`src/rtl/fetch_responder.sv`:
```
// fetch_responder: toggle-handshake instruction fetch front end.
// Define FETCH_PREFETCH_EN to add a 2-entry prefetch queue behind the slot.
module fetch_responder #(
   parameter logic [31:0] RESET_VECTOR = 32'h0000_0000
) (
   input  logic        clk,
   input  logic        reset,
   input  logic        triggerIn,
   output logic        readyOut,
   output logic [31:0] dataOut,
   output logic [31:0] pcOut,
   output logic        imemReq,
   output logic [31:0] imemAddr,
   input  logic        imemAck,
   input  logic [31:0] imemData,
   input  logic        branchValid,
   input  logic [31:0] branchTarget
);

   typedef enum logic {IDLE, REQ} state_t;

`ifdef FETCH_PREFETCH_EN
   localparam logic [1:0] CAP = 2'd3;
`else
   localparam logic [1:0] CAP = 2'd1;
`endif

   state_t      state, stateN;
   logic        sync1, sync2, hist;
   logic        toggle, take, accept, direct;
   logic        valid, validN;
   logic [31:0] data, dataN;
   logic [31:0] pc, pcN;
   logic [31:0] fpc, fpcN;
   logic [1:0]  qCnt, qCntN;
   logic [31:0] qHeadData, qHeadPc;
   logic [1:0]  occN;

   always_ff @(posedge clk or posedge reset) begin
      if (reset) begin
         sync1 <= 1'b0;
         sync2 <= 1'b0;
         hist  <= 1'b0;
      end else begin
         sync1 <= triggerIn;
         sync2 <= sync1;
         hist  <= sync2;
      end
   end

   // A redirect in the same cycle absorbs both the toggle and the ack.
   assign toggle = sync2 ^ hist;
   assign take   = toggle & valid & ~branchValid;
   assign accept = (state == REQ) & imemAck & ~branchValid;
   assign direct = accept & ~valid & (qCnt == 2'd0);

`ifdef FETCH_PREFETCH_EN
   logic [31:0] qData [2];
   logic [31:0] qPc [2];
   logic [31:0] qDataN [2];
   logic [31:0] qPcN [2];
   logic        pop, push;

   assign pop       = ~branchValid & ~valid & (qCnt != 2'd0);
   assign push      = accept & ~direct;
   assign qHeadData = qData[0];
   assign qHeadPc   = qPc[0];

   always_comb begin
      qDataN = qData;
      qPcN   = qPc;
      qCntN  = qCnt;
      if (branchValid) begin
         qCntN = 2'd0;
      end else begin
         if (pop) begin
            qDataN[0] = qData[1];
            qPcN[0]   = qPc[1];
            qCntN     = qCnt - 2'd1;
         end
         if (push) begin
            qDataN[qCntN[0]] = imemData;
            qPcN[qCntN[0]]   = fpc;
            qCntN            = qCntN + 2'd1;
         end
      end
   end

   always_ff @(posedge clk or posedge reset) begin
      if (reset) begin
         qCnt     <= 2'd0;
         qData[0] <= '0;
         qData[1] <= '0;
         qPc[0]   <= '0;
         qPc[1]   <= '0;
      end else begin
         qCnt  <= qCntN;
         qData <= qDataN;
         qPc   <= qPcN;
      end
   end
`else
   assign qCnt      = 2'd0;
   assign qCntN     = 2'd0;
   assign qHeadData = '0;
   assign qHeadPc   = '0;
`endif

   // The slot never reloads on the consuming edge, so readyOut idles a cycle.
   always_comb begin
      validN = valid;
      dataN  = data;
      pcN    = pc;
      if (branchValid || take) begin
         validN = 1'b0;
      end else if (!valid && qCnt != 2'd0) begin
         validN = 1'b1;
         dataN  = qHeadData;
         pcN    = qHeadPc;
      end else if (direct) begin
         validN = 1'b1;
         dataN  = imemData;
         pcN    = fpc;
      end
   end

   always_comb begin
      occN   = {1'b0, validN} + qCntN;
      stateN = state;
      fpcN   = fpc;
      if (branchValid) begin
         stateN = IDLE;
         fpcN   = branchTarget & 32'hFFFF_FFFC;
      end else begin
         if (accept) begin
            fpcN = fpc + 32'd4;
         end
         unique case (state)
            IDLE: if (occN < CAP) stateN = REQ;
            REQ:  if (accept && occN >= CAP) stateN = IDLE;
         endcase
      end
   end

   always_ff @(posedge clk or posedge reset) begin
      if (reset) begin
         state <= IDLE;
         valid <= 1'b0;
         data  <= '0;
         pc    <= '0;
         fpc   <= RESET_VECTOR & 32'hFFFF_FFFC;
      end else begin
         state <= stateN;
         valid <= validN;
         data  <= dataN;
         pc    <= pcN;
         fpc   <= fpcN;
      end
   end

   assign readyOut = valid;
   assign dataOut  = data;
   assign pcOut    = pc;
   assign imemReq  = (state == REQ);
   assign imemAddr = fpc;

endmodule

```
`config.mk`:
```
export PLATFORM = asap7
export DESIGN_NAME = fetch_responder
export DESIGN_NICKNAME = d
export VERILOG_FILES = /design/src/rtl/fetch_responder.sv
export SDC_FILE = /design/constraint.sdc
export NUM_CORES = 1
export LEC_CHECK = 0
export BUFFER_PORTS_ARGS = -buffer_cell BUFx2_ASAP7_75t_R
export CORE_MARGIN = 1
export CORE_UTILIZATION = 35
export CORNER = TC
export CTS_CLUSTER_DIAMETER = 8
export DETAILED_ROUTE_END_ITERATION = 6
export MAX_ROUTING_LAYER = M5
export PLACE_DENSITY = 0.64
export SETUP_SLACK_MARGIN = 15.0
export SYNTH_ARGS = -nofsm -noshare
export SYNTH_HDL_FRONTEND = slang
export SYNTH_SLANG_ARGS = --single-unit
```
`constraint.sdc`:
```
# times in ps, capacitances in fF
create_clock -name clk -period 296 [get_ports clk]
set_input_delay 14.8 -clock clk [delete_from_list [all_inputs] [get_ports clk]]
set_output_delay 14.8 -clock clk [all_outputs]
set_load 0.5 [all_outputs]
```
==> flow_metrics.env, run 1 <==
export IMPL_status="finished, final reports clean"
export IMPL_synth_seq_cells=97
export IMPL_multi_input_area_um2=30.9
export IMPL_core_um2=209
export IMPL_insertion_delay_ps=67
export IMPL_critPathMaxFanout=44
export IMPL_diodes=0
export IMPL_maxCapViolations=0
export IMPL_path_buf_inv=3
export IMPL_instances_no_fill=1086
export IMPL_start_util_pct=35.8
export IMPL_rsz0062_at_grt="true"
export IMPL_syn_area_um2=74.7
export IMPL_synth_common_cells="104 x INVx1, 97 x DFFASRHQNx1, 67 x OA21x2"
export IMPL_min_period_over_period_pct=93.9
export IMPL_cts_buffers=9
export IMPL_drv_slew=0
export IMPL_drive_gt1_share_pct=52.6
export IMPL_rows=53
export IMPL_hp_class="in -> async"
export IMPL_yosysSeqAreaShare_pct=49.2
export IMPL_cts_tree="done"
export IMPL_endpoint_kind="flop"
export IMPL_seq_area_um2=36.8
export IMPL_drc=0
export IMPL_fmax_mhz=3600
export IMPL_fin_nets=1044
export IMPL_synth_top_area_cell="DFFASRHQNx1"
export IMPL_setup_viol=0
export IMPL_synth_cell_types=29
export IMPL_drtAntennaViolNets=0
export IMPL_synth_fa_ha_area_share_pct=0
export IMPL_die_x_um=16.6
export IMPL_fillCellCount=1132
export IMPL_synth_simple_area_share_pct=20.6
export IMPL_critPathLaunchType="flop"
export IMPL_syn_inst=535
export IMPL_yosys_top_cells_area="DFFASRHQNx1 49%, OA21x2 9.2%, NAND2x1 7.5%"
export IMPL_finalHoldViolations=0
export IMPL_cp_required_ps=346
export IMPL_synth_compound_area_share_pct=18.3
export IMPL_dieArea_um2=276
export IMPL_worstPathCellList="INVx1 > OR4x2 > BUFx12f > NAND2x2 > OA21x2 > BUFx2"
export IMPL_crit_arrival_ps=327
export IMPL_drtPass1Iterations=4
export IMPL_crit_family="simple AND/OR/NAND/NOR gates"
export IMPL_yosysMostFrequentCell="INVx1"
export IMPL_drt_iter0_drc=152
export IMPL_fin_skew_ps=5.10
export IMPL_cts_buffer_depth=2
export IMPL_final_core_util_pct=52.6
export IMPL_pre_cts_slack_ps=19.2
export IMPL_leakagePower_nw=77.0
export IMPL_synthXorXnorAreaFrac_pct=2.15
export IMPL_synth_comb_area_leader="simple AND/OR/NAND/NOR gates"
export IMPL_grt_overflow=0
export IMPL_die_h_um=16.6
export IMPL_slowest_stage="DFFASRHQNx1"
export IMPL_ir_worst_vdd_v=0.00291
export IMPL_num_io_pins=167
export IMPL_clkSinkCount=97
export IMPL_wl_per_cell_um=1.66
export IMPL_synth_top_area_share_pct=49.2
export IMPL_path_clk_slew_ps=30
export IMPL_worstMarginPinSlew_ps=131
export IMPL_place_gp_congestion=0.554
export IMPL_placedCellCount=900
export IMPL_worst_slack_ps=18.2
export IMPL_grt_max_degree=59
export IMPL_synth_ff_type="DFFASRHQNx1"
export IMPL_drt_wl_total_um=1810
export IMPL_io_buffer_count=160
export IMPL_grtUsageTotal_pct=10.4
export IMPL_crit_type="reg -> reg"
export IMPL_relSlewSlack_pct=59.1
export IMPL_areaGrowthSynthToFinish_pct=46.9
export IMPL_via_per_inst=5.85
export IMPL_place_hpwl_um=1240
export IMPL_setup_tns_final_ps=0
export IMPL_grt_pass1_wl_um=2910
export IMPL_htree_levels=3
export IMPL_syn_avg_cell_area_um2=0.140
export IMPL_power_density_mw_per_mm2=10300
export IMPL_root_buffer="BUFx4"
export IMPL_num_vias=6357
export IMPL_grt_pass1_vias=6001
export IMPL_min_period_ps=278
export IMPL_ys_async_sr_fraction_pct=100
export IMPL_max_stage_delay_ps=63
export IMPL_finalPower_mw=1.13
export IMPL_ys_warn_count=1
-- state kept, by name, indices dropped and copies added (netlist names) --
register	cells
dataOut	32
imemAddr	30
pcOut	30
readyOut	1
sync2	1
hist	1
sync1	1
imemReq	1
-- kinds of logic after synthesis --
| family | count (synthesis) |
|---|---|
| AND/OR/NAND/NOR | 166 |
| buffers and inverters | 140 |
| XOR/XNOR | 10 |
| other | 2 |
| flip-flops | 97 |
| AO/OA/AOI/OAI | 120 |
-- worst paths after layout --
path | start | end | cells past startpoint | slack [ps]
max | readyOut | dataOut[21] | 6 | 18
min | reset | dataOut[7] | 4 | 4
max reg2reg | readyOut | dataOut[21] | 6 | 18
min reg2reg | sync1 | sync2 | 1 | 49
max in group asynchronous | reset | imemAddr[6] | 5 | 196
min in group clk | branchTarget[23] | imemAddr[23] | 4 | 7
-- repair_timing --
| item | in CTS | in global routing |
|---|---|---|
| setup endpoints to repair | 1 | 40 |
| pin swaps | 0 | 5 |
| setup buffers | 0 | 2 |
| gates resized for setup | 1 | 11 |
| hold buffers | 166 | 1 |
| gates cloned | 0 | 1 |
| endpoints found under the hold margin | 101 | 1 |
-- worst reg2reg max path, stage by stage (launching register included) --
cell,delay [ps]
DFFASRHQNx1,63
INVx1,17
OR4x2,58
BUFx12f,31
NAND2x2,50
OA21x2,25
BUFx2,18
-- metal layers --
metal  vias up  track usage [%]  wire length [um]
M6           0                -                 0
M3         331             15.2               835
M7           -                -                 0
M4          94             1.77               124
M1        2506                -                 -
M5           0             2.94                84
M2        3426             19.2               761
-- final cells by class --
| class | instances | area share, % |
|---|---|---|
| flip-flops and latches | 97 | 33.5 |
| multi-input cells | 296 | 28.1 |
| repair buffers | 366 | 25.4 |
| inverters | 104 | 4.17 |
| tie cells | 101 | 4.03 |
| well taps | 106 | 2.82 |
| clock buffers | 12 | 1.37 |
| clock inverters | 4 | 0.532 |
-- cells in the final DEF, fill, tap and decap left out, types with 2 or more instances in the layout --
master	count
BUFx2	327
INVx1	103
DFFASRHQNx1	97
TIEHIx1	97
OA21x2	67
NAND2x1	60
BUFx3	32
AND2x2	27
OR4x1	23
OAI21x1	19
OR5x1	13
OR3x1	12
OA211x2	10
AND3x1	10
XNOR2x2	10
OR2x2	9
AO21x1	9
BUFx4	9
NAND2x2	4
NOR2x1	4
TIELOx1	4
AOI221x1	3
AO22x1	3
AOI211x1	3
INVx3	3
OR4x2	2
AO31x2	2
AOI22x1	2
BUFx10	2
BUFx4f	2
BUFx12f	2
BUFx6f	2
-- through the flow --
| step | instance area [um^2] | hold WS (ps) |
|---|---|---|
| 2_1_floorplan | 79.1 | 4.42 |
| 4_1_cts | 109 | 0.176 |
| 6_report | 110 | 3.73 |
| 3_5_place_dp | 94.6 | 20.4 |
| 5_1_grt | 110 | 0.809 |
| 3_3_place_gp | 94.6 | 20.2 |
-- power by group --
part	total [mW]	switching [mW]	leakage, nW	internal (mW)
registers	0.484	0.0533	17.9	0.431
clock network	0.240	0.138	2.38	0.102
logic	0.403	0.158	56.7	0.245
total	1.13	0.349	77.0	0.778
No activity file was read; power rests on OpenSTA's default activity.
==> run 2, diff against run 1 <==
Settings changed: PLACE_DENSITY 0.64 to 0.62.
Clock period 296 ps to 312 ps, I/O delays scaled along.
==> run 2 against run 1 <==
Effect of this change:
- via count fell by 1.8%
- worst setup slack got worse by 6.6 ps
- clock skew rose by 0.63 ps
- combinational power fell by 7.7%
- sequential power fell by 4.8%
- final area fell by 1.5%
- sequential share of layout area rose by 0.52 points
==> flow_metrics.env, run 2 (synthesis results as in run 1) <==
export IMPL_grt_overflow=0
export IMPL_finalHoldViolations=0
export IMPL_setup_viol=0
export IMPL_crit_start="readyOut"
export IMPL_place_gp_congestion=0.567
export IMPL_root_buffer="BUFx4"
export IMPL_areaGrowthSynthToFinish_pct=44.6
export IMPL_min_period_over_period_pct=96.3
export IMPL_crit_type="reg -> reg"
export IMPL_relSlewSlack_pct=53.8
export IMPL_drive_gt1_share_pct=51.6
export IMPL_die_x_um=16.6
export IMPL_pre_cts_slack_ps=21.0
export IMPL_cts_buffers=9
export IMPL_placed_area_um2=94.0
export IMPL_holdWs_ps=4.51
export IMPL_drc=0
export IMPL_rows=53
export IMPL_start_util_pct=35.8
export IMPL_final_area_um2=108
export IMPL_cp_required_ps=361
export IMPL_placedCellCount=890
export IMPL_maxCapViolations=0
export IMPL_worstMarginPinSlew_ps=148
export IMPL_num_vias=6244
export IMPL_r2r_start="readyOut"
export IMPL_drt_wl_total_um=1770
export IMPL_rsz0062_at_grt="false"
export IMPL_io_buffer_count=160
export IMPL_drv_slew=0
export IMPL_leakagePower_nw=74.7
export IMPL_drtAntennaViolNets=0
export IMPL_fin_skew_ps=5.73
export IMPL_dieArea_um2=276
export IMPL_fmax_mhz=3330
export IMPL_htree_levels=3
export IMPL_crit_arrival_ps=350
export IMPL_status="finished, final reports clean"
export IMPL_core_um2=209
export IMPL_ir_worst_vdd_v=0.00282
export IMPL_grt_pass1_vias=5977
export IMPL_hp_class="in -> reg"
export IMPL_via_per_inst=5.84
export IMPL_critPathMaxFanout=62
export IMPL_endpoint_kind="flop"
export IMPL_drt_iter0_drc=77
export IMPL_min_from="branchTarget[31]"
export IMPL_reg2reg_slack_ps=12
export IMPL_num_io_pins=167
export IMPL_final_core_util_pct=51.8
export IMPL_min_period_ps=300
export IMPL_insertion_delay_ps=67
export IMPL_worst_slack_ps=11.6
export IMPL_grt_max_degree=63
export IMPL_die_h_um=16.6
export IMPL_critPathLaunchType="flop"
export IMPL_cts_tree="done"
export IMPL_grt_pass1_wl_um=2860
export IMPL_power_density_mw_per_mm2=9600
export IMPL_cts_buffer_depth=2
export IMPL_instances_no_fill=1070
export IMPL_fin_nets=1028
export IMPL_final_cell_mix="324 x BUFx2, 103 x INVx1, 97 x DFFASRHQNx1, 97 x TIEHIx1, 67 x OA21x2"
export IMPL_wl_per_cell_um=1.65
export IMPL_drtPass1Iterations=3
export IMPL_path_clk_slew_ps=29
export IMPL_setup_tns_final_ps=0
export IMPL_place_hpwl_um=1220
export IMPL_final_common_cell="BUFx2"
export IMPL_diodes=0
export IMPL_largest_reg_flops=32
export IMPL_grtUsageTotal_pct=10.2
export IMPL_clkSinkCount=97
export IMPL_finalPower_mw=1.04
run 2: worst paths after layout:
kind | to | cells past startpoint
setup / recovery | dataOut[17] | 6
hold / removal | imemAddr[31] | 5
setup reg to reg | dataOut[17] | 6
hold reg to reg | sync2 | 1
max in group asynchronous | pcOut[28] | 5
min in group asynchronous | dataOut[4] | 4
run 2: what timing repair did:
item,4_1_cts,5_1_grt
hold endpoints to repair,110,3
setup endpoints to repair,0,12
hold buffers,160,3
setup buffers,0,1
gates resized for setup,0,4
run 2: layer usage:
layer  global-route usage [%]  wire [um]  vias up
M4                       2.04        135       97
M5                       2.74         78        0
M7                          -          0        -
M3                       15.1        822      342
M6                          -          0        0
M1                          -          -     2474
M2                       18.5        728     3331
run 2: layout make-up:
cell class / count / area, um^2
timing repair buffer: 350 / 26.6
tie: 101 / 4.42
clock inverter: 6 / 0.816
sequential: 97 / 36.8
inverter: 104 / 4.58
clock buffer: 10 / 0.991
multi-input combinational: 296 / 30.8
tap: 106 / 3.09
fill: 1140 / 101
run 2: power breakdown:
part	total, mW	switching [mW]	internal (mW)
sequential	0.461	0.0525	0.408
combinational	0.372	0.146	0.226
clock	0.204	0.137	0.0675
run 2: worst max-delay path, cell delays in order, from the launching register on:
cell and delay, ps:
DFFASRHQNx1 63, INVx1 18, OR4x1 49, BUFx10 38, NAND2x2 29, OA21x2 26, BUFx2 18
==> run 3, diff against run 2 <==
==> constraint.sdc (replaced) <==
# times in ps, capacitances in fF
create_clock -name clk -period 312 [get_ports clk]
set_input_delay 62.4 -clock clk [delete_from_list [all_inputs] [get_ports clk]]
set_output_delay 62.4 -clock clk [all_outputs]
set_load 0.5 [all_outputs]
==> run 3 against run 2 <==
Effect of this change:
- clock-buffer cell count unchanged
- sequential power hardly changed
- fmax grew 3.1%
- critical path type unchanged
- largest cell class unchanged
- largest power group unchanged
==> flow_metrics.env, run 3 (synthesis results as in run 1) <==
export IMPL_maxCapViolations=0
export IMPL_drt_iter0_drc=126
export IMPL_die_h_um=16.6
export IMPL_rows=53
export IMPL_setup_viol=0
export IMPL_dieArea_um2=276
export IMPL_critPathLaunchType="flop"
export IMPL_worst_slack_ps=20.6
export IMPL_wl_per_cell_um=1.82
export IMPL_drc=0
export IMPL_largest_reg_flops=32
export IMPL_grtUsageTotal_pct=9.47
export IMPL_core_um2=209
export IMPL_diodes=0
export IMPL_internal_power_mw=0.673
export IMPL_status="finished, final reports clean"
export IMPL_fmax_mhz=3430
export IMPL_place_hpwl_um=1250
export IMPL_min_period_ps=291
export IMPL_fin_nets=872
export IMPL_htree_levels=3
export IMPL_grt_max_degree=43
export IMPL_drt_wl_total_um=1660
export IMPL_grt_pass1_vias=5178
export IMPL_swShare_pct=32.6
export IMPL_num_vias=5561
export IMPL_power_density_mw_per_mm2=10400
export IMPL_areaGrowthSynthToFinish_pct=29.2
export IMPL_die_x_um=16.6
export IMPL_placedCellCount=895
export IMPL_finalPower_mw=0.999
export IMPL_p_clk_share_pct=22.4
export IMPL_crit_type="reg -> reg"
export IMPL_grt_overflow=0
export IMPL_io_buffer_count=160
export IMPL_pwr_share_seq_pct=46.0
export IMPL_clkSinkCount=97
export IMPL_setup_tns_final_ps=0
export IMPL_hp_class="in -> async"
export IMPL_comb_power_share_pct=31.7
export IMPL_num_io_pins=167
export IMPL_final_core_util_pct=46.3
export IMPL_cts_buffers=9
export IMPL_pre_cts_slack_ps=23.0
export IMPL_leakagePower_nw=63.8
export IMPL_root_buffer="BUFx4"
export IMPL_final_cell_mix="161 x BUFx2, 102 x INVx1, 97 x DFFASRHQNx1, 97 x TIEHIx1, 67 x OA21x2"
export IMPL_endpoint_kind="flop"
export IMPL_drv_slew=0
export IMPL_path_clk_slew_ps=33
export IMPL_place_gp_congestion=0.556
export IMPL_fin_skew_ps=6.28
export IMPL_fillCellCount=1156
export IMPL_relSlewSlack_pct=57.1
export IMPL_instances_no_fill=914
export IMPL_cts_tree="done"
export IMPL_worstMarginPinSlew_ps=137
export IMPL_finalHoldViolations=0
export IMPL_min_period_over_period_pct=93.4
export IMPL_drtPass1Iterations=2
export IMPL_cts_buffer_depth=2
export IMPL_drive_gt1_share_pct=42.0
export IMPL_final_common_cell="BUFx2"
export IMPL_via_per_inst=6.08
export IMPL_worst_r2r_cell_count=5
export IMPL_insertion_delay_ps=68
export IMPL_cp_required_ps=373
export IMPL_ir_worst_vdd_v=0.00276
export IMPL_rsz0062_at_grt="false"
export IMPL_start_util_pct=35.8
export IMPL_grt_pass1_wl_um=2610
export IMPL_switchingPower_mw=0.326
export IMPL_crit_arrival_ps=353
export IMPL_critPathMaxFanout=16
export IMPL_drtAntennaViolNets=0
[run 3: final cells by class]
class                   count  area, um^2  share of cell area, %
clock buffers              10        1.12                   1.16
clock inverters             6       0.860                  0.891
inverters                 104        4.59                   4.76
multi-input cells         296        30.6                   31.7
flip-flops and latches     97        36.8                   38.1
well taps                 106        3.09                   3.20
tie cells                 101        4.42                   4.58
repair buffers            194        15.1                   15.6
[run 3: through the flow]
step,hold WS (ps),area (um^2)
finish,6.58,96.5
global route,2.02,96.5
CTS,4.72,96.3
detailed placement,49.5,94.2
global placement,47.9,94.2
floorplan,46.6,79.0
[run 3: final timing paths]
check                                 start  slack [ps]      endpoint
max in group asynchronous             reset         204   dataOut[14]
worst max-delay path            imemAddr[8]          21  imemAddr[18]
worst min-delay path                  reset           7    dataOut[7]
min in group clk                  triggerIn           8         sync1
worst min register to register        sync1          48         sync2
worst max register to register  imemAddr[8]          21  imemAddr[18]
[run 3: worst max-delay path, cell delays in order (launching register included)]
cell and delay [ps]:
DFFASRHQNx1 76, OR4x1 44, OR4x2 51, BUFx4f 33, OR4x1 40, OA211x2 37
[run 3: per-layer routing]
| metal | vias up | wire length, um | GRT usage, % |
|---|---|---|---|
| M1 | 2162 | - | - |
| M2 | 2998 | 749 | 18.3 |
| M3 | 300 | 732 | 13.1 |
| M4 | 101 | 92 | 1.66 |
| M5 | 0 | 85 | 2.85 |
| M6 | 0 | 0 | - |
| M7 | - | 0 | - |
[run 3: repair_timing]
action | in CTS | in global routing
setup buffers | 0 | 2
hold buffers | 1 | 0
setup endpoints to repair | 0 | 6
endpoints found under the hold margin | 1 | 0
gates resized for setup | 0 | 2
[run 3: power by group through the flow]
stage               logic [mW]  clock network [mW]  registers [mW]
floorplan                0.202                   0           0.467
global placement         0.317                   0           0.470
detailed placement       0.318                   0           0.471
CTS                      0.320               0.230           0.460
global route             0.336               0.239           0.464
finish                   0.317               0.223           0.459
